$ cat config.mk
export PLATFORM = ihp-sg13g2
export DESIGN_NAME = tx_beamformer_8
export DESIGN_NICKNAME = d
export VERILOG_FILES = /design/src/rtl/tx_beamformer_8.sv
export SDC_FILE = /design/constraint.sdc
export NUM_CORES = 2
export LEC_CHECK = 0
export ABC_AREA = 0
export BUFFER_PORTS_ARGS = -buffer_cell sg13g2_buf_2
export CAP_MARGIN = 10
export CORE_MARGIN = 35
export CORE_UTILIZATION = 40
export DETAILED_ROUTE_END_ITERATION = 10
export SLEW_MARGIN = 20
export SYNTH_ARGS = -nofsm -noshare
export SYNTH_HDL_FRONTEND = slang
export SYNTH_SLANG_ARGS = --single-unit
$ cat constraint.sdc
create_clock -name clk -period 7.43 [get_ports clk]
set_input_delay 1.8575 -clock clk [delete_from_list [all_inputs] [get_ports clk]]
set_output_delay 1.8575 -clock clk [all_outputs]
set_load 0.02 [all_outputs]
$ cat src/rtl/tx_beamformer_8.sv
// 8-element transmit beamformer: y_k = w_k * s on one shared complex multiplier, double-buffered weights.
// Latency: accept edge E0, yo1..yo8 written on E1..E8 with out_valid on E8; s_ready low for the whole run.
module tx_beamformer_8 (
  input  logic        clk,
  input  logic        rst_n,
  input  logic [35:0] s_in,
  input  logic        s_valid,
  output logic        s_ready,
  input  logic        w_load,
  input  logic [35:0] win1,
  input  logic [35:0] win2,
  input  logic [35:0] win3,
  input  logic [35:0] win4,
  input  logic [35:0] win5,
  input  logic [35:0] win6,
  input  logic [35:0] win7,
  input  logic [35:0] win8,
  output logic [35:0] yo1,
  output logic [35:0] yo2,
  output logic [35:0] yo3,
  output logic [35:0] yo4,
  output logic [35:0] yo5,
  output logic [35:0] yo6,
  output logic [35:0] yo7,
  output logic [35:0] yo8,
  output logic        out_valid,
  output logic        w_pending
);

  typedef enum logic {IDLE = 1'b0, RUN = 1'b1} state_t;

  state_t      state;
  logic [2:0]  idx;
  logic [35:0] sym;
  logic        pending;
  logic [35:0] shadow [8];
  logic [35:0] active [8];
  logic [35:0] yo     [8];
  logic [35:0] win    [8];

  assign win[0] = win1;
  assign win[1] = win2;
  assign win[2] = win3;
  assign win[3] = win4;
  assign win[4] = win5;
  assign win[5] = win6;
  assign win[6] = win7;
  assign win[7] = win8;

  assign yo1 = yo[0];
  assign yo2 = yo[1];
  assign yo3 = yo[2];
  assign yo4 = yo[3];
  assign yo5 = yo[4];
  assign yo6 = yo[5];
  assign yo7 = yo[6];
  assign yo8 = yo[7];

  assign s_ready   = (state == IDLE) & rst_n;
  assign w_pending = pending;

  logic               accept;
  logic signed [17:0] wi, wq, si, sq;
  logic signed [35:0] m_ii, m_qq, m_iq, m_qi;
  logic signed [36:0] p_i, p_q;
  logic        [35:0] y_elem;

  assign accept = (state == IDLE) & s_valid;

  assign wi = active[idx][35:18];
  assign wq = active[idx][17:0];
  assign si = sym[35:18];
  assign sq = sym[17:0];

  assign m_ii = wi * si;
  assign m_qq = wq * sq;
  assign m_iq = wi * sq;
  assign m_qi = wq * si;

  assign p_i = 37'(m_ii) - 37'(m_qq);
  assign p_q = 37'(m_iq) + 37'(m_qi);

  // Round half toward +inf, then clamp to the Q1.17 range.
  function automatic logic [17:0] rnd_sat(input logic signed [36:0] p);
    logic signed [37:0] t;
    t = (38'(p) + 38'sd65536) >>> 17;
    if (t > 38'sd131071)
      rnd_sat = 18'h1ffff;
    else if (t < -38'sd131072)
      rnd_sat = 18'h20000;
    else
      rnd_sat = t[17:0];
  endfunction

  assign y_elem = {rnd_sat(p_i), rnd_sat(p_q)};

  always_ff @(posedge clk or negedge rst_n) begin
    if (!rst_n) begin
      state     <= IDLE;
      idx       <= 3'd0;
      sym       <= 36'd0;
      pending   <= 1'b0;
      out_valid <= 1'b0;
      for (int k = 0; k < 8; k++) begin
        shadow[k] <= 36'd0;
        active[k] <= 36'd0;
        yo[k]     <= 36'd0;
      end
    end else begin
      out_valid <= 1'b0;
      case (state)
        IDLE: begin
          if (accept) begin
            sym   <= s_in;
            idx   <= 3'd0;
            state <= RUN;
            // Commit reads the pre-edge shadow, so a same-edge load lands for the next symbol.
            if (pending) begin
              for (int k = 0; k < 8; k++) active[k] <= shadow[k];
              pending <= 1'b0;
            end
          end
        end
        RUN: begin
          yo[idx] <= y_elem;
          idx     <= idx + 3'd1;
          if (idx == 3'd7) begin
            state     <= IDLE;
            out_valid <= 1'b1;
          end
        end
        default: state <= IDLE;
      endcase
      if (w_load) begin
        for (int k = 0; k < 8; k++) shadow[k] <= win[k];
        pending <= 1'b1;
      end
    end
  end

endmodule

==> out/metrics.cfg <==
[outcome]
status=complete, but fails checks
failed_checks=fanout limit

[worst_hold_path]
worstHoldStart=yo6[17]
worstHoldEndpoint=yo6[17]
hp-class=flop to flop
whs_path_depth=2

[timing]
worst_slew_pin_slew_ns=0.806
setup_violations=0
relSlewSlack=0.678
max_freq_mhz=140
finClkSkew_ns=0.0146
hold_viol_final=0
min_period_ns=7.13
drv_fanout=1
slew_viol_final=0
min_period_over_period=0.960

[yosys]
synth_seq_cells=906
synthMuxAreaShare=0.0808
syn_nets=16914
syn_area_mm2=0.212
ys_top_cells_by_area=dfrbpq_1, xnor2_1, mux2_1
synth_flop_cell=dfrbpq_1
synth_commonest_cells=xnor2_1, nand2_1, o21ai_1, buf_1, a21oi_1
ys_types=40
synth_comb_area_leader=simple AND/OR/NAND/NOR gates
synth_top_area_share=0.210
yosys.area.top_type=dfrbpq_1
synth_compound_gate_area_share=0.195
ys_warn_count=1
synth-simple-area-share=0.222
synth-xor-area-share=0.184
synth_most_common_cell=xnor2_1
yosysSeqAreaShare=0.210
avgSynthCellArea_um2=12.8
syn_inst=16586

[routing]
drc=0
drt_iter0_drc=9705
via_per_inst=6.89
drt_pass1_iterations=6
drt_wl_total_mm=636
wl_per_cell_um=36.3
num_vias=120527
ant_nets=0

[critical_path]
crit_top_cell=o21ai_1
r2r_start=idx[0]
r2r_cells=45
reg2reg_slack_ns=0.30
cp.arrival_ns=7.45
cp.required_ns=7.75
start_kind=flop
crit_path_end_kind=flop
rr_endpoint=yo3[18]
cp_max_fo=8
cp-startpoint=idx[0]
crit_type=flop to flop
worst_path_largest_cell_delay_ns=0.31
crit_slowest_cell=mux4_1

[die]
die_area_mm2=0.636
die_x_um=798
die_height_um=798
pin_count=619
rows=191
core_mm2=0.525
num_tap_cells=0
start_util=0.403

[clock_network]
clk_latency_ns=0.45
numCtsBuffers=163
clockRootBuffer=buf_16
htree_levels=5
clk_pin_slew_ns=0.02
cts_tree=done
clk_path_buf_depth=4
cts.sinks=906

[placement]
portBuffers=618
dp_hpwl_mm=534
dp.cells=16803
gp_congestion=0.623

[finish]
syn_to_final_growth_pct=6.11
nNetsFinal=17810
final_cells=17499
drive_gt1_frac=0.0921

[grt]
grt_use_total=0.121
gr-total-overflow=0
grt_start_max_net_pins=17
grt_pass1_wl_mm=883
grt_pass1_vias=111380
antenna_found_initial=12

[flow_run]
cap_violations=0

## worst max-delay path: cells and delay by family (launching register included)
family,cells,cell delay (ns)
compound gates,13,2.04
xor+xnor,4,0.73
buf+inv,11,1.36
flops,1,0.23
mux,2,0.52
simple gates,15,2.08
## how the worst max path moves through the flow
stage / cells after the start / slack [ns] / end
CTS: 46 / -0.001 / yo8[12]
finish: 45 / 0.30 / yo3[18]
global route: 49 / -0.11 / yo7[20]
floorplan: 51 / 1.76 / yo1[6]
detailed placement: 48 / -0.29 / yo8[12]
global placement: 48 / -0.21 / yo8[10]
## state kept, by name (all words and copies together) (netlist names)
signal	count
yo7	36
yo6	36
sym	36
yo5	36
yo3	36
yo1	36
shadow	288
yo2	36
idx	3
w_pending	1
yo4	36
out_valid	1
state	1
yo8	36
active	288
## timing repair
action,4_1_cts,5_1_grt
endpoints found under the setup margin,280,288
hold endpoints to repair,0,0
pin swaps,21,434
gates resized for setup,17,335
hold buffers,0,0
setup buffers,27,487
## per-stage QoR
step | area, um^2 | TNS [ns] | hold WS, ns | worst slack, ns | utilization
after floorplan | 212000 | 0 | 0.299 | 1.76 | -
after global placement | 211000 | -13.44 | 0.271 | -0.207 | 0.401
after detailed placement | 211000 | -38.42 | 0.277 | -0.290 | 0.401
after CTS | 219000 | -0.00137 | 0.284 | -0.00137 | 0.417
after global routing | 225000 | -11.81 | 0.292 | -0.107 | 0.428
final | 225000 | 0 | 0.283 | 0.299 | 0.428
## cell families (layout without fill, tap and decap cells)
kind of cell	count (synthesis)	in the layout
AND/OR/NAND/NOR	5531	5531
other	0	2
AO/OA/AOI/OAI	4064	4064
buffers and inverters	2478	3389
XOR/XNOR	2687	2687
multiplexers	920	920
flip-flops	906	906
## layout make-up
class | instances | area, um^2
fill | 32909 | 301000
inverter | 261 | 1430
clock inverter | 3 | 21.8
antenna | 2 | 10.9
timing repair buffer | 2948 | 25800
clock buffer | 177 | 8030
sequential | 906 | 44400
multi-input combinational | 13202 | 145000
## layout by cell type, fill, tap and decap left out, drive strengths merged
master and count:
a21o 627, a21oi 1300, a221oi 190, a22oi 459
and2 489, and3 118, and4 63, antennanp 2
buf 3125, dfrbpq 906, inv 264, mux2 899
mux4 21, nand2 1873, nand2b 281, nand3 417
nand3b 29, nand4 232, nor2 1135, nor2b 186
nor3 196, nor4 72, o21ai 1488, or2 271
or3 145, or4 24, xnor2 1894, xor2 793
## layer usage
metal	global-route usage	up-vias	routed length, um
Metal5	0.00439	-	9110
Metal4	0.0158	492	61300
Metal3	0.211	6244	295000
Metal2	0.258	55883	270000
Metal1	-	57908	-
Power is left out: the tool's default activity adds up to more than one toggle a clock period on the data nets, which glitch-free logic cannot reach.
